--- src/rtl/board_row_arbiter_pkg.sv ---
// vetris_pkg: shared board geometry and row-arbiter FSM state encoding.
package vetris_pkg;
  localparam int ROWS = 20;
  localparam int DISP_STREAK = 4;
  localparam int ROW_IDX_W = 5;
  localparam int ROW_DATA_W = 32;
  typedef enum logic [1:0] {IDLE, CPU_RD, DISP_RD} state_t;
endpackage

--- src/rtl/board_row_arbiter_if.sv ---
// board_row_arbiter_if: CPU, display-scanner and board-RAM signals of the row arbiter.
interface board_row_arbiter_if;
  import vetris_pkg::*;
  logic cpu_get;
  logic cpu_send;
  logic [ROW_IDX_W-1:0] cpu_row;
  logic [ROW_DATA_W-1:0] cpu_wdata;
  logic cpu_stall;
  logic cpu_rvalid;
  logic [ROW_DATA_W-1:0] cpu_rdata;
  logic disp_req;
  logic [ROW_IDX_W-1:0] disp_row;
  logic disp_rvalid;
  logic [ROW_DATA_W-1:0] disp_rdata;
  logic mem_en;
  logic mem_we;
  logic [ROW_IDX_W-1:0] mem_addr;
  logic [ROW_DATA_W-1:0] mem_wdata;
  logic [ROW_DATA_W-1:0] mem_rdata;
  logic protocol_err;
  modport master (
    output cpu_get, cpu_send, cpu_row, cpu_wdata, disp_req, disp_row, mem_rdata,
    input cpu_stall, cpu_rvalid, cpu_rdata, disp_rvalid, disp_rdata,
    input mem_en, mem_we, mem_addr, mem_wdata, protocol_err
  );
  modport slave (
    input cpu_get, cpu_send, cpu_row, cpu_wdata, disp_req, disp_row, mem_rdata,
    output cpu_stall, cpu_rvalid, cpu_rdata, disp_rvalid, disp_rdata,
    output mem_en, mem_we, mem_addr, mem_wdata, protocol_err
  );
endinterface

--- src/rtl/board_row_arbiter_streak_ctr.sv ---
// arb_streak_ctr: saturating count of display grants taken while the CPU waits.
module arb_streak_ctr #(
  parameter int MAX = 4
) (
  input  logic clk,
  input  logic rst,
  input  logic inc,
  input  logic clr,
  output logic sat
);
  localparam int W = $clog2(MAX + 1);
  logic [W-1:0] r_cnt;
  assign sat = r_cnt == W'(MAX);
  always_ff @(posedge clk or negedge rst)
    if (!rst) r_cnt <= '0;
    else r_cnt <= clr ? '0 : (inc && !sat) ? r_cnt + 1'b1 : r_cnt;
endmodule

--- src/rtl/board_row_arbiter.sv ---
// board_row_arbiter: shares the single-port board RAM between the CPU MEM stage and the display scanner.
module board_row_arbiter #(
  parameter int ROWS = vetris_pkg::ROWS,
  parameter int DISP_STREAK = vetris_pkg::DISP_STREAK
) (
  input logic clk,
  input logic rst,
  board_row_arbiter_if.slave bus
);
  import vetris_pkg::*;
  state_t r_state;
  logic r_oor;
  logic w_idle, w_cpu_req, w_sat, w_disp_win, w_cpu_win, w_cpu_wr, w_row_ok;
  logic [ROW_IDX_W-1:0] w_row;
  // Grants are combinational in IDLE; gating with rst keeps the RAM port quiet during reset.
  assign w_idle = rst && r_state == IDLE;
  assign w_cpu_req = bus.cpu_get | bus.cpu_send;
  assign w_disp_win = w_idle & bus.disp_req & ~(w_cpu_req & w_sat);
  assign w_cpu_win = w_idle & w_cpu_req & ~w_disp_win;
  assign w_cpu_wr = w_cpu_win & bus.cpu_send;
  assign w_row = w_disp_win ? bus.disp_row : bus.cpu_row;
  assign w_row_ok = w_row < ROW_IDX_W'(ROWS);
  assign bus.mem_en = (w_disp_win | w_cpu_win) & w_row_ok;
  assign bus.mem_we = w_cpu_wr & w_row_ok;
  assign bus.mem_addr = bus.mem_en ? w_row : '0;
  assign bus.mem_wdata = bus.mem_we ? bus.cpu_wdata : '0;
  assign bus.protocol_err = w_cpu_win & bus.cpu_get & bus.cpu_send;
  assign bus.cpu_rvalid = r_state == CPU_RD;
  assign bus.disp_rvalid = r_state == DISP_RD;
  // Out-of-range reads complete on time but return zero instead of stale RAM output.
  assign bus.cpu_rdata = (bus.cpu_rvalid && !r_oor) ? bus.mem_rdata : '0;
  assign bus.disp_rdata = (bus.disp_rvalid && !r_oor) ? bus.mem_rdata : '0;
  assign bus.cpu_stall = rst & w_cpu_req & ~w_cpu_wr & ~bus.cpu_rvalid;
  arb_streak_ctr #(.MAX(DISP_STREAK)) u_streak (
    .clk(clk),
    .rst(rst),
    .inc(w_disp_win & w_cpu_req),
    .clr(w_cpu_win | ~w_cpu_req),
    .sat(w_sat)
  );
  always_ff @(posedge clk or negedge rst)
    if (!rst) begin
      r_state <= IDLE;
      r_oor <= 1'b0;
    end else begin
      r_state <= w_disp_win ? DISP_RD : (w_cpu_win && !bus.cpu_send) ? CPU_RD : IDLE;
      r_oor <= ~w_row_ok;
    end
endmodule

--- src/flat_wrapper.sv ---
// flat-port wrapper written by rule: the top's interface ports become plain ports
module board_row_arbiter_flat import vetris_pkg::*;
#(
  parameter int ROWS = vetris_pkg::ROWS,
  parameter int DISP_STREAK = vetris_pkg::DISP_STREAK
)
  (clk, rst, bus_cpu_get, bus_cpu_send, bus_cpu_row, bus_cpu_wdata, bus_disp_req, bus_disp_row, bus_mem_rdata, bus_cpu_stall, bus_cpu_rvalid, bus_cpu_rdata, bus_disp_rvalid, bus_disp_rdata, bus_mem_en, bus_mem_we, bus_mem_addr, bus_mem_wdata, bus_protocol_err);
  board_row_arbiter_if bus_i ();
  input logic clk;
  input logic rst;
  input wire logic [$bits(bus_i.cpu_get)-1:0] bus_cpu_get;
  input wire logic [$bits(bus_i.cpu_send)-1:0] bus_cpu_send;
  input wire logic [$bits(bus_i.cpu_row)-1:0] bus_cpu_row;
  input wire logic [$bits(bus_i.cpu_wdata)-1:0] bus_cpu_wdata;
  input wire logic [$bits(bus_i.disp_req)-1:0] bus_disp_req;
  input wire logic [$bits(bus_i.disp_row)-1:0] bus_disp_row;
  input wire logic [$bits(bus_i.mem_rdata)-1:0] bus_mem_rdata;
  output wire logic [$bits(bus_i.cpu_stall)-1:0] bus_cpu_stall;
  output wire logic [$bits(bus_i.cpu_rvalid)-1:0] bus_cpu_rvalid;
  output wire logic [$bits(bus_i.cpu_rdata)-1:0] bus_cpu_rdata;
  output wire logic [$bits(bus_i.disp_rvalid)-1:0] bus_disp_rvalid;
  output wire logic [$bits(bus_i.disp_rdata)-1:0] bus_disp_rdata;
  output wire logic [$bits(bus_i.mem_en)-1:0] bus_mem_en;
  output wire logic [$bits(bus_i.mem_we)-1:0] bus_mem_we;
  output wire logic [$bits(bus_i.mem_addr)-1:0] bus_mem_addr;
  output wire logic [$bits(bus_i.mem_wdata)-1:0] bus_mem_wdata;
  output wire logic [$bits(bus_i.protocol_err)-1:0] bus_protocol_err;
  assign bus_i.cpu_get = bus_cpu_get;
  assign bus_i.cpu_send = bus_cpu_send;
  assign bus_i.cpu_row = bus_cpu_row;
  assign bus_i.cpu_wdata = bus_cpu_wdata;
  assign bus_i.disp_req = bus_disp_req;
  assign bus_i.disp_row = bus_disp_row;
  assign bus_i.mem_rdata = bus_mem_rdata;
  assign bus_cpu_stall = bus_i.cpu_stall;
  assign bus_cpu_rvalid = bus_i.cpu_rvalid;
  assign bus_cpu_rdata = bus_i.cpu_rdata;
  assign bus_disp_rvalid = bus_i.disp_rvalid;
  assign bus_disp_rdata = bus_i.disp_rdata;
  assign bus_mem_en = bus_i.mem_en;
  assign bus_mem_we = bus_i.mem_we;
  assign bus_mem_addr = bus_i.mem_addr;
  assign bus_mem_wdata = bus_i.mem_wdata;
  assign bus_protocol_err = bus_i.protocol_err;
  board_row_arbiter #(.ROWS(ROWS), .DISP_STREAK(DISP_STREAK)) u_core (.clk(clk), .rst(rst), .bus(bus_i));
endmodule
--- config.mk ---
export PLATFORM = ihp-sg13g2
export DESIGN_NAME = board_row_arbiter_flat
export DESIGN_NICKNAME = d
export VERILOG_FILES = /design/src/rtl/board_row_arbiter_pkg.sv /design/src/rtl/board_row_arbiter_if.sv /design/src/rtl/board_row_arbiter_streak_ctr.sv /design/src/rtl/board_row_arbiter.sv /design/src/flat_wrapper.sv
export SDC_FILE = /design/constraint.sdc
export NUM_CORES = 1
export LEC_CHECK = 0
export BUFFER_PORTS_ARGS = -buffer_cell sg13g2_buf_2
export CAP_MARGIN = 25
export CORE_MARGIN = 22
export CORE_UTILIZATION = 36
export CTS_CLUSTER_DIAMETER = 30
export CTS_CLUSTER_SIZE = 6
export DETAILED_ROUTE_END_ITERATION = 16
export PLACE_DENSITY = 0.83
export SLEW_MARGIN = 20
export SYNTH_ARGS = -nofsm -noshare
export SYNTH_HDL_FRONTEND = slang
export SYNTH_SLANG_ARGS = --single-unit
--- constraint.sdc ---
create_clock -name clk -period 1.2 [get_ports clk]
set_input_delay 0.06 -clock clk [delete_from_list [all_inputs] [get_ports clk]]
set_output_delay 0.06 -clock clk [all_outputs]
set_load 0.05 [all_outputs]
==> metrics.md, run 1 <==
| Metric | Value |
|---|---|
| CTS max path bufs | `2` |
| WS Path Type | `flop to output pin` |
| Clock latency at the later pin of the worst-skew pair | `0.16 ns` |
| Worst min-delay path category | `input port to flop` |
| R2R depth | `4` |
| Worst reg-to-reg setup slack | `0.30 ns` |
| IO Pins | `186` |
| Required @ worst endpoint | `1.14 ns` |
| Vias per cell | `5.16` |
| Crit. End Element | `output pin` |
| Reg2reg end | `u_core.r_oor$_DFF_PN0_` |
| Placer's final routability congestion estimate | `0.655` |
| Crit path buf inv count | `3` |
| CP arrival | `1.13 ns` |
| Tap Cells | `0` |
| Final Core Density | `0.754` |
| Placed cell count | `418` |
| Worst vdd ir | `1.94 mV` |
| Max-Cap Viols | `0` |
| Crit path cell chain | `nand2b_2 -> nor3_2 -> o21ai_1 -> buf_4 -> buf_1 -> nor3_2 -> buf_8` |
| Power per cell area | `209 mW/mm^2` |
| Final Hold Fails | `0` |
| DRT Pass-1 Iters | `4` |
| Fmax | `841 MHz` |
| Rows | `21` |
| Share of cells above drive strength 1 | `0.591` |
| Number of synthesis warnings | `1` |
| Starting Density | `0.367` |
| CTS buffer count | `3` |
| Hold buffers post-CTS | `0` |
| Port buffer count | `185` |
| Routed WL | `12400 um` |
| Max FO, Critical Path | `6` |
| Sequential fraction of the synthesis area | `0.125` |
| Gr ovfl total | `0` |
| # nets final | `511` |
| Slowest cell on the critical path | `dfrbpq_2` |
| Initial antenna violation count | `0` |
| Clock Skew | `0.00270 ns` |
| CP peak stage delay | `0.18 ns` |
| Area Growth Syn to Fin | `106%` |
| Slew HR | `0.885` |
| Worst slew pin tran | `0.289 ns` |
| Crit start category | `flop` |
| Iter 0 DRT Violations | `148` |
| DP HPWL | `9790 um` |
| Hold depth | `2` |
| RSZ-0062 raised after global routing | `true` |
| Core Footprint | `0.00640 sq mm` |
| Post-synthesis sequential element count | `6` |
| GRT Util Overall | `0.0963` |
| Hold EP | `u_core.r_state[0]$_DFF_PN0_` |
| Die width | `125 um` |
| Final cycle utilization of the critical path | `0.991` |
| Mapped Avg Cell Area | `10.8 sq um` |
| Htree depth | `1` |
| CTS clk-pin slew, worst paths | `0.03 ns` |
| Layout Cells excl Fill | `430` |
| Final ANT Viol Nets | `0` |
| Outcome | `finished, final reports clean` |
| Final setup fails | `0` |
| Vias in the first global route | `2074` |
| Largest delay share family, worst path | `simple AND/OR/NAND/NOR gates` |
| Number of fill cells | `299` |
| Worst reg2reg startpoint | `u_core.u_streak.r_cnt[0]$_DFFE_PN0P_` |
| Net count after synthesis | `296` |
| Placed instance area | `0.00411 sq mm` |
| Final non-filler cell area | `0.00483 sq mm` |
| First-pass GRT wire length | `16200 um` |
| Tmin final | `1.19 ns` |
| Pins over their fanout limit | `0` |
| Wirelength per Cell | `28.8 um` |
| Vias post-DR | `2218` |
| Mapped Area | `0.00235 sq mm` |
| TritonCTS clock tree | `built` |
| Die Y | `125 um` |
| Largest net degree at the start of global routing | `9` |
| Max Slew Vio Count | `0` |
| Die area | `0.0156 sq mm` |
| Netlist cell types | `24` |
| Gate Count Post-Synth | `217` |
| Residual DRC count | `0` |
| Clk root buf | `buf_4` |
| Worst path most repeated cell | `nor3_2` |
| Hold Crit Start | `bus_cpu_send` |
| Clock sink count | `6` |
| Leak Pwr | `154 nW` |
| # diodes | `0` |
==> cells by family after synthesis <==
family	count (synthesis)	share of synthesized area
buffers and inverters	52	0.155
DFF	6	0.125
and+or+nand+nor	138	0.628
AOI/OAI and AO/OA	20	0.0834
muxes	1	0.00773
==> Yosys cell counts (all sizes together) <==
cell	number	area (sq um)
nand3b	2	25.4
nor2b	1	9.07
nand3	6	54.4
a21o	2	25.4
nor2	8	65.3
inv	38	207
o21ai	8	72.6
or2	1	9.07
nand2b	3	27.2
or4	1	14.5
and3	2	25.4
a22oi	4	43.4
nand4	3	32.7
a21oi	6	54.4
dfrbpq	6	294
mux2	1	18.1
and2	66	599
nand2	7	50.8
nor3	38	562
buf	14	158
==> final cells by class <==
class / count / area (sq um) / share of cell area
repair buffers: 224 / 2550 / 0.529
multi-input cells: 159 / 1720 / 0.356
flip-flops and latches: 6 / 303 / 0.0628
inverters: 38 / 207 / 0.0429
clock buffers: 3 / 43.5 / 0.00902
==> registers in the layout, indices dropped and copies added (netlist names) <==
signal                 count
u_core.r_state             2
u_core.u_streak.r_cnt      3
u_core.r_oor               1
==> metrics by stage <==
step | setup slack [ns] | power (mW) | setup TNS, ns | hold WS, ns
after floorplan | -0.0454 | 0.591 | -0.227 | 0.116
after global placement | 0.115 | 0.780 | 0 | 0.237
after detailed placement | 0.0959 | 0.787 | 0 | 0.237
after CTS | 0.00167 | 0.955 | 0 | 0.0703
after global routing | -0.0679 | 1.05 | -1.52 | 0.0790
final | 0.0109 | 1.01 | 0 | 0.0767
==> placed cells by master (no fill, tap or decap) <==
cell / count
dfrbpq_2: 5
a21oi_1: 6
buf_1: 17
nor3_1: 6
and3_1: 1
nand3b_1: 2
mux2_1: 1
buf_2: 164
nor2_1: 4
nand4_1: 3
dfrbpq_1: 1
nand2b_2: 1
a21o_1: 2
nor3_2: 32
nand2b_1: 2
a22oi_1: 4
o21ai_1: 8
and3_2: 1
inv_1: 38
nand2_1: 6
buf_8: 35
and2_1: 66
nor2_2: 4
nor2b_1: 1
or2_1: 1
or4_1: 1
buf_4: 11
nand2_2: 1
nand3_1: 6
==> worst max-delay path by stage <==
stage	endpoint	from	slack (ns)	depth (start not counted)
floorplan	bus_mem_wdata[0]	u_core.u_streak.r_cnt[0]$_DFFE_PN0P_	-0.05	5
global placement	bus_mem_addr[2]	bus_cpu_send	0.12	7
detailed placement	bus_mem_wdata[6]	u_core.u_streak.r_cnt[2]$_DFFE_PN0P_	0.1	7
CTS	bus_mem_wdata[6]	u_core.u_streak.r_cnt[0]$_DFFE_PN0P_	0.002	7
global route	bus_mem_addr[3]	u_core.u_streak.r_cnt[0]$_DFFE_PN0P_	-0.07	7
finish	bus_mem_wdata[0]	u_core.u_streak.r_cnt[0]$_DFFE_PN0P_	0.01	7
==> layer usage <==
layer   vias up  wire length (um)  global-route usage
Metal5        -                 0                   0
Metal4        0               268                   0
Metal3       52              5880               0.161
Metal2     1052              6250               0.233
Metal1     1114                 -                   -
==> report_power, final <==
group	switching (mW)	total [mW]	internal, mW
sequential	0.00923	0.301	0.291
combinational	0.336	0.572	0.236
clock	0.0465	0.138	0.0909
total	0.392	1.01	0.618
==> repair_timing <==
| action | CTS | global route |
|---|---|---|
| endpoints found under the setup margin | 35 | 99 |
| gates resized for setup | 51 | 51 |
| setup buffers | 2 | 8 |
| pin swaps | 6 | 13 |
Power figures use the tool's default switching activity.
==> run 2: changes to the inputs <==
- CORE_ASPECT_RATIO: not set -> 1.25
==> run 2 against run 1 <==
The flow now finishes with violations (negative setup slack). Critical path depth is the same. Flip-flop and latch count unchanged. Routed wire length increased by 11%. Die area is 0.29% higher. Combinational power rose by 5.8%. Count of clock-buffer cells in the layout unchanged. Register-to-register slack lost 0.09 ns. Largest power group unchanged. Sequential power is 1% lower.
==> metrics.md, run 2 (synthesis gave the netlist of run 1 again) <==
| Metric | Value |
|---|---|
| Outcome | `finished with violations` |
| Failing checks | `negative setup slack` |
| Required @ worst endpoint | `1.14 ns` |
| Die area | `0.0156 sq mm` |
| Clock sink count | `6` |
| TritonCTS clock tree | `built` |
| Vias in the first global route | `2195` |
| Worst slew pin tran | `0.262 ns` |
| Placer's final routability congestion estimate | `0.660` |
| Max Slew Vio Count | `0` |
| # nets final | `519` |
| CP arrival | `1.20 ns` |
| Initial antenna violation count | `0` |
| Final setup fails | `29` |
| Largest register FFs | `3` |
| CTS max path bufs | `2` |
| Final ANT Viol Nets | `0` |
| Largest net degree at the start of global routing | `9` |
| CTS buffer count | `3` |
| Worst vdd ir | `2.43 mV` |
| Power per cell area | `214 mW/mm^2` |
| Max-Cap Viols | `0` |
| Worst reg-to-reg setup slack | `0.21 ns` |
| Crit path cell chain | `nand2b_2 -> nor3_2 -> o21ai_1 -> buf_2 -> buf_1 -> nor3_2 -> buf_8` |
| Crit start category | `flop` |
| Biggest regs | `u_core.u_streak.r_cnt (3), u_core.r_state (2), u_core.r_oor (1)` |
| Clock Skew | `0.000110 ns` |
| Starting Density | `0.375` |
| Final Hold Fails | `0` |
| Tap Cells | `0` |
| Slowest cell on the critical path | `dfrbpq_1` |
| Htree depth | `1` |
| WS Path Type | `flop to output pin` |
| CTS clk-pin slew, worst paths | `0.03 ns` |
| Reg area | `298 sq um` |
| Leak Pwr | `151 nW` |
| Clock latency at the later pin of the worst-skew pair | `0.16 ns` |
| Vias post-DR | `2432` |
| Rows | `23` |
| Number of fill cells | `231` |
| Commonest non-fill, non-tap cell in the layout | `buf_2` |
| IO Pins | `186` |
| Port buffer count | `185` |
| Tmin final | `1.26 ns` |
| Residual DRC count | `0` |
| Hold buffers post-CTS | `0` |
| Final WS setup | `-0.0562 ns` |
| DP HPWL | `9860 um` |
| Crit. End Element | `output pin` |
| Max FO, Critical Path | `6` |
| Fmax | `796 MHz` |
| DRT Pass-1 Iters | `4` |
| Pre-CTS WS | `0.00484 ns` |
| Share of cells above drive strength 1 | `0.580` |
| Slew HR | `0.895` |
| # diodes | `0` |
| Core Footprint | `0.00626 sq mm` |
| Die width | `116 um` |
| Area Growth Syn to Fin | `108%` |
| Routed WL | `13800 um` |
| GRT Util Overall | `0.106` |
| Final cycle utilization of the critical path | `1.05` |
| Vias per cell | `5.55` |
| First-pass GRT wire length | `17400 um` |
| RSZ-0062 raised after global routing | `true` |
| Iter 0 DRT Violations | `206` |
| Worst path most repeated cell | `nor3_2` |
| Gr ovfl total | `0` |
| Wirelength per Cell | `31.6 um` |
| Multi-input gate area | `0.00174 sq mm` |
| Most frequent cells in the layout | `164 x buf_2, 65 x and2_1, 38 x inv_1` |
| Die Y | `134 um` |
| Worst min-delay path category | `input port to flop` |
| Final Core Density | `0.780` |
| Pins over their fanout limit | `0` |
| CP peak stage delay | `0.18 ns` |
| Clk root buf | `buf_4` |
| Register name with the most flops | `u_core.u_streak.r_cnt` |
[run 2: worst paths after layout]
kind / from / endpoint / depth (start not counted)
max in group asynchronous: rst / u_core.r_oor$_DFF_PN0_ / 2
worst max-delay path: u_core.u_streak.r_cnt[0]$_DFFE_PN0P_ / bus_protocol_err / 7
worst min-delay path: bus_cpu_send / u_core.r_state[0]$_DFF_PN0_ / 2
worst min register to register: u_core.u_streak.r_cnt[2]$_DFFE_PN0P_ / u_core.u_streak.r_cnt[2]$_DFFE_PN0P_ / 3
worst max register to register: u_core.u_streak.r_cnt[0]$_DFFE_PN0P_ / u_core.r_oor$_DFF_PN0_ / 6
min in group asynchronous: rst / u_core.u_streak.r_cnt[0]$_DFFE_PN0P_ / 1
[run 2: power by group]
group | internal, mW | switching [mW] | total, mW
clock | 0.0910 | 0.0496 | 0.141
sequential | 0.289 | 0.00783 | 0.297
combinational | 0.245 | 0.360 | 0.605
[run 2: critical path, delay by kind of cell, from the launching register on]
family | cells | cell delay, ns
buffers and inverters | 3 | 0.38
AND/OR/NAND/NOR | 3 | 0.33
flip-flops | 1 | 0.18
AO/OA/AOI/OAI | 1 | 0.14
[run 2: area by class of cell]
type,count,share of cell area
clock buffers,3,0.00892
inverters,38,0.0424
multi-input cells,159,0.356
flip-flops and latches,6,0.0610
repair buffers,232,0.532
[run 2: routing by layer]
metal | GRT usage | routed length (um)
Metal3 | 0.174 | 6510
Metal4 | 0.00345 | 1070
Metal2 | 0.258 | 6240
Metal5 | 0 | 1
[run 2: through the flow]
stage | hold WS, ns | TNS (ns) | instance area [sq um] | power [mW] | std cells
after floorplan | 0.116 | -0.227 | 2350 | 0.591 | 217
after detailed placement | 0.234 | 0 | 4110 | 0.789 | 420
final | 0.0959 | -0.794 | 4880 | 1.04 | 438
after global routing | 0.0870 | -2.47 | 4880 | 1.08 | 438
after global placement | 0.232 | 0 | 4110 | 0.780 | 420
after CTS | 0.0682 | -0.683 | 4610 | 0.968 | 429
[run 2: repair_timing]
action	CTS	global route
endpoints found under the setup margin	39	86
setup buffers	6	9
pin swaps	8	14
resized for setup	63	36
==> run 3: changes to the inputs <==
- TNS_END_PERCENT: not set -> 30
==> run 3 against run 2 <==
The flow still finishes with violations (negative setup slack). Critical path type unchanged. Sequential share of layout area is essentially flat. Hold slack lost 0.0076 ns. First-iteration DRC count shrank 13%. Final cell count shrank 0.23%. Sequential power is essentially flat. Critical endpoint is now bus_mem_wdata[29]. Global-route usage is the same. Clock power is essentially flat.
==> metrics.md, run 3 (synthesis gave the netlist of run 1 again) <==
| Metric | Value |
|---|---|
| Outcome | `finished with violations` |
| Failing checks | `negative setup slack` |
| CTS max path bufs | `2` |
| WS Path Type | `flop to output pin` |
| Die area | `0.0156 sq mm` |
| Clock Skew | `0.000549 ns` |
| Crit start category | `flop` |
| Largest net degree at the start of global routing | `9` |
| Sequential power share | `0.286` |
| R2R depth | `5` |
| Required @ worst endpoint | `1.14 ns` |
| Slowest cell on the critical path | `dfrbpq_1` |
| Core Footprint | `0.00626 sq mm` |
| DP HPWL | `9860 um` |
| Area Growth Syn to Fin | `107%` |
| Number of fill cells | `234` |
| Residual DRC count | `0` |
| GRT Util Overall | `0.106` |
| Power per cell area | `213 mW/mm^2` |
| Final Core Density | `0.777` |
| Register name with the most flops | `u_core.u_streak.r_cnt` |
| Starting Density | `0.375` |
| Vias post-DR | `2390` |
| Worst path most repeated cell | `nor3_2` |
| Slew HR | `0.890` |
| Placed cell count | `420` |
| Crit path cell chain | `nand2b_2 -> nor3_2 -> o21ai_1 -> buf_4 -> buf_16 -> nor3_2 -> buf_8` |
| Worst vdd ir | `2.38 mV` |
| Port buffer count | `185` |
| Comb pwr share | `0.579` |
| Hold depth | `2` |
| Max Slew Vio Count | `0` |
| Placer's final routability congestion estimate | `0.660` |
| Vias per cell | `5.47` |
| CTS clk-pin slew, worst paths | `0.03 ns` |
| Final cycle utilization of the critical path | `1.05` |
| First-pass GRT wire length | `17400 um` |
| Hold buffers post-CTS | `0` |
| Biggest regs | `u_core.u_streak.r_cnt (3), u_core.r_state (2), u_core.r_oor (1)` |
| Gr busiest metal | `Metal2` |
| Wirelength per Cell | `31.3 um` |
| Fmax | `795 MHz` |
| Final WS setup | `-0.0571 ns` |
| Final setup fails | `23` |
| Layout Cells excl Fill | `437` |
| Gr ovfl total | `0` |
| Vias in the first global route | `2195` |
| Rows | `23` |
| Sw Pwr | `0.413 mW` |
| Internal Power | `0.623 mW` |
| Crit. End Element | `output pin` |
| Routed WL | `13700 um` |
| Clk root buf | `buf_4` |
| Global routing usage on Metal4 | `0.00345` |
| Sw Share | `0.398` |
| Clock latency at the later pin of the worst-skew pair | `0.16 ns` |
| Initial antenna violation count | `0` |
| Clock sink count | `6` |
| Tmin final | `1.26 ns` |
| Die Y | `134 um` |
| Final Hold Fails | `0` |
| Iter 0 DRT Violations | `179` |
| Clock Power Share | `0.135` |
| # nets final | `518` |
| Metal2 usage | `0.258` |
| CP peak stage delay | `0.18 ns` |
| Worst min-delay path category | `input port to flop` |
| CP arrival | `1.20 ns` |
| Die width | `116 um` |
| DRT Pass-1 Iters | `5` |
| Reg area | `298 sq um` |
| Commonest non-fill, non-tap cell in the layout | `buf_2` |
| Multi-input gate area | `0.00174 sq mm` |
| Pins over their fanout limit | `0` |
| Htree depth | `1` |
| # diodes | `0` |
| Largest register FFs | `3` |
| CTS buffer count | `3` |
| TritonCTS clock tree | `built` |
| WL Metal4 | `1020 um` |
| Total Power | `1.04 mW` |
| WHS | `0.0883 ns` |
| Share of cells above drive strength 1 | `0.581` |
| Tap Cells | `0` |
| Worst slew pin tran | `0.277 ns` |
| Leak Pwr | `151 nW` |
| Final ANT Viol Nets | `0` |
| RSZ-0062 raised after global routing | `true` |
| Metal2 wire length | `6230 um` |
| Max FO, Critical Path | `8` |
| IO Pins | `186` |
| Metal3 routed WL | `6400 um` |
| Max-Cap Viols | `0` |
| Grt Metal3 use | `0.174` |
| Most frequent cells in the layout | `164 x buf_2, 65 x and2_1, 38 x inv_1` |
-- run 3: changes by cell type in the layout (fill, tap and decap cells not counted) --
cell,before,now
buf_1,25,24
buf_4,15,16
buf_8,30,29
-- run 3: layout make-up --
| type | instances | area share |
|---|---|---|
| repair buffers | 231 | 0.530 |
| inverters | 38 | 0.0425 |
| multi-input cells | 159 | 0.357 |
| flip-flops and latches | 6 | 0.0612 |
| clock buffers | 3 | 0.00895 |
-- run 3: path summary, 6_finish.rpt --
kind                                                      start  slack (ns)                              endpoint
min reg2reg                u_core.u_streak.r_cnt[1]$_DFFE_PN0P_        0.45  u_core.u_streak.r_cnt[1]$_DFFE_PN0P_
min                                                bus_cpu_send        0.09           u_core.r_state[0]$_DFF_PN0_
max in group asynchronous                                   rst        0.87                u_core.r_oor$_DFF_PN0_
max reg2reg                u_core.u_streak.r_cnt[0]$_DFFE_PN0P_        0.22                u_core.r_oor$_DFF_PN0_
min in group asynchronous                                   rst        0.13  u_core.u_streak.r_cnt[2]$_DFFE_PN0P_
max                        u_core.u_streak.r_cnt[0]$_DFFE_PN0P_       -0.06                     bus_mem_wdata[29]
-- run 3: timing repair --
| action | CTS | global route |
|---|---|---|
| setup endpoints to repair | 39 | 86 |
| setup buffers | 6 | 8 |
| gates resized for setup | 63 | 35 |
| pin swaps | 7 | 12 |
-- run 3: metrics by stage --
| step | instance area (sq um) | worst slack [ns] | TNS, ns |
|---|---|---|---|
| after global placement | 4110 | 0.0630 | 0 |
| after floorplan | 2350 | -0.0454 | -0.227 |
| after global routing | 4860 | -0.121 | -2.42 |
| after detailed placement | 4110 | 0.00484 | 0 |
| after CTS | 4610 | -0.0409 | -0.678 |
| final | 4860 | -0.0571 | -0.492 |
-- run 3: power by group through the flow --
| stage | sequential [mW] | combinational, mW | clock [mW] |
|---|---|---|---|
| after floorplan | 0.299 | 0.292 | 0 |
| after global placement | 0.297 | 0.484 | 0 |
| after detailed placement | 0.297 | 0.492 | 0 |
| after global routing | 0.298 | 0.627 | 0.149 |
| final | 0.296 | 0.600 | 0.140 |
| after CTS | 0.295 | 0.534 | 0.139 |
-- run 3: worst max-delay path: cells and delay by family, from the launching register on --
family,cells,cell delay [ns]
buffers and inverters,3,0.37
and+or+nand+nor,3,0.36
AOI/OAI and AO/OA,1,0.13
DFF,1,0.18
-- run 3: per-layer routing --
| layer | part of all wire | vias up |
|---|---|---|
| Metal3 | 0.47 | 137 |
| Metal1 | - | 1129 |
| Metal5 | 0.00059 | - |
| Metal2 | 0.46 | 1119 |
| Metal4 | 0.075 | 5 |
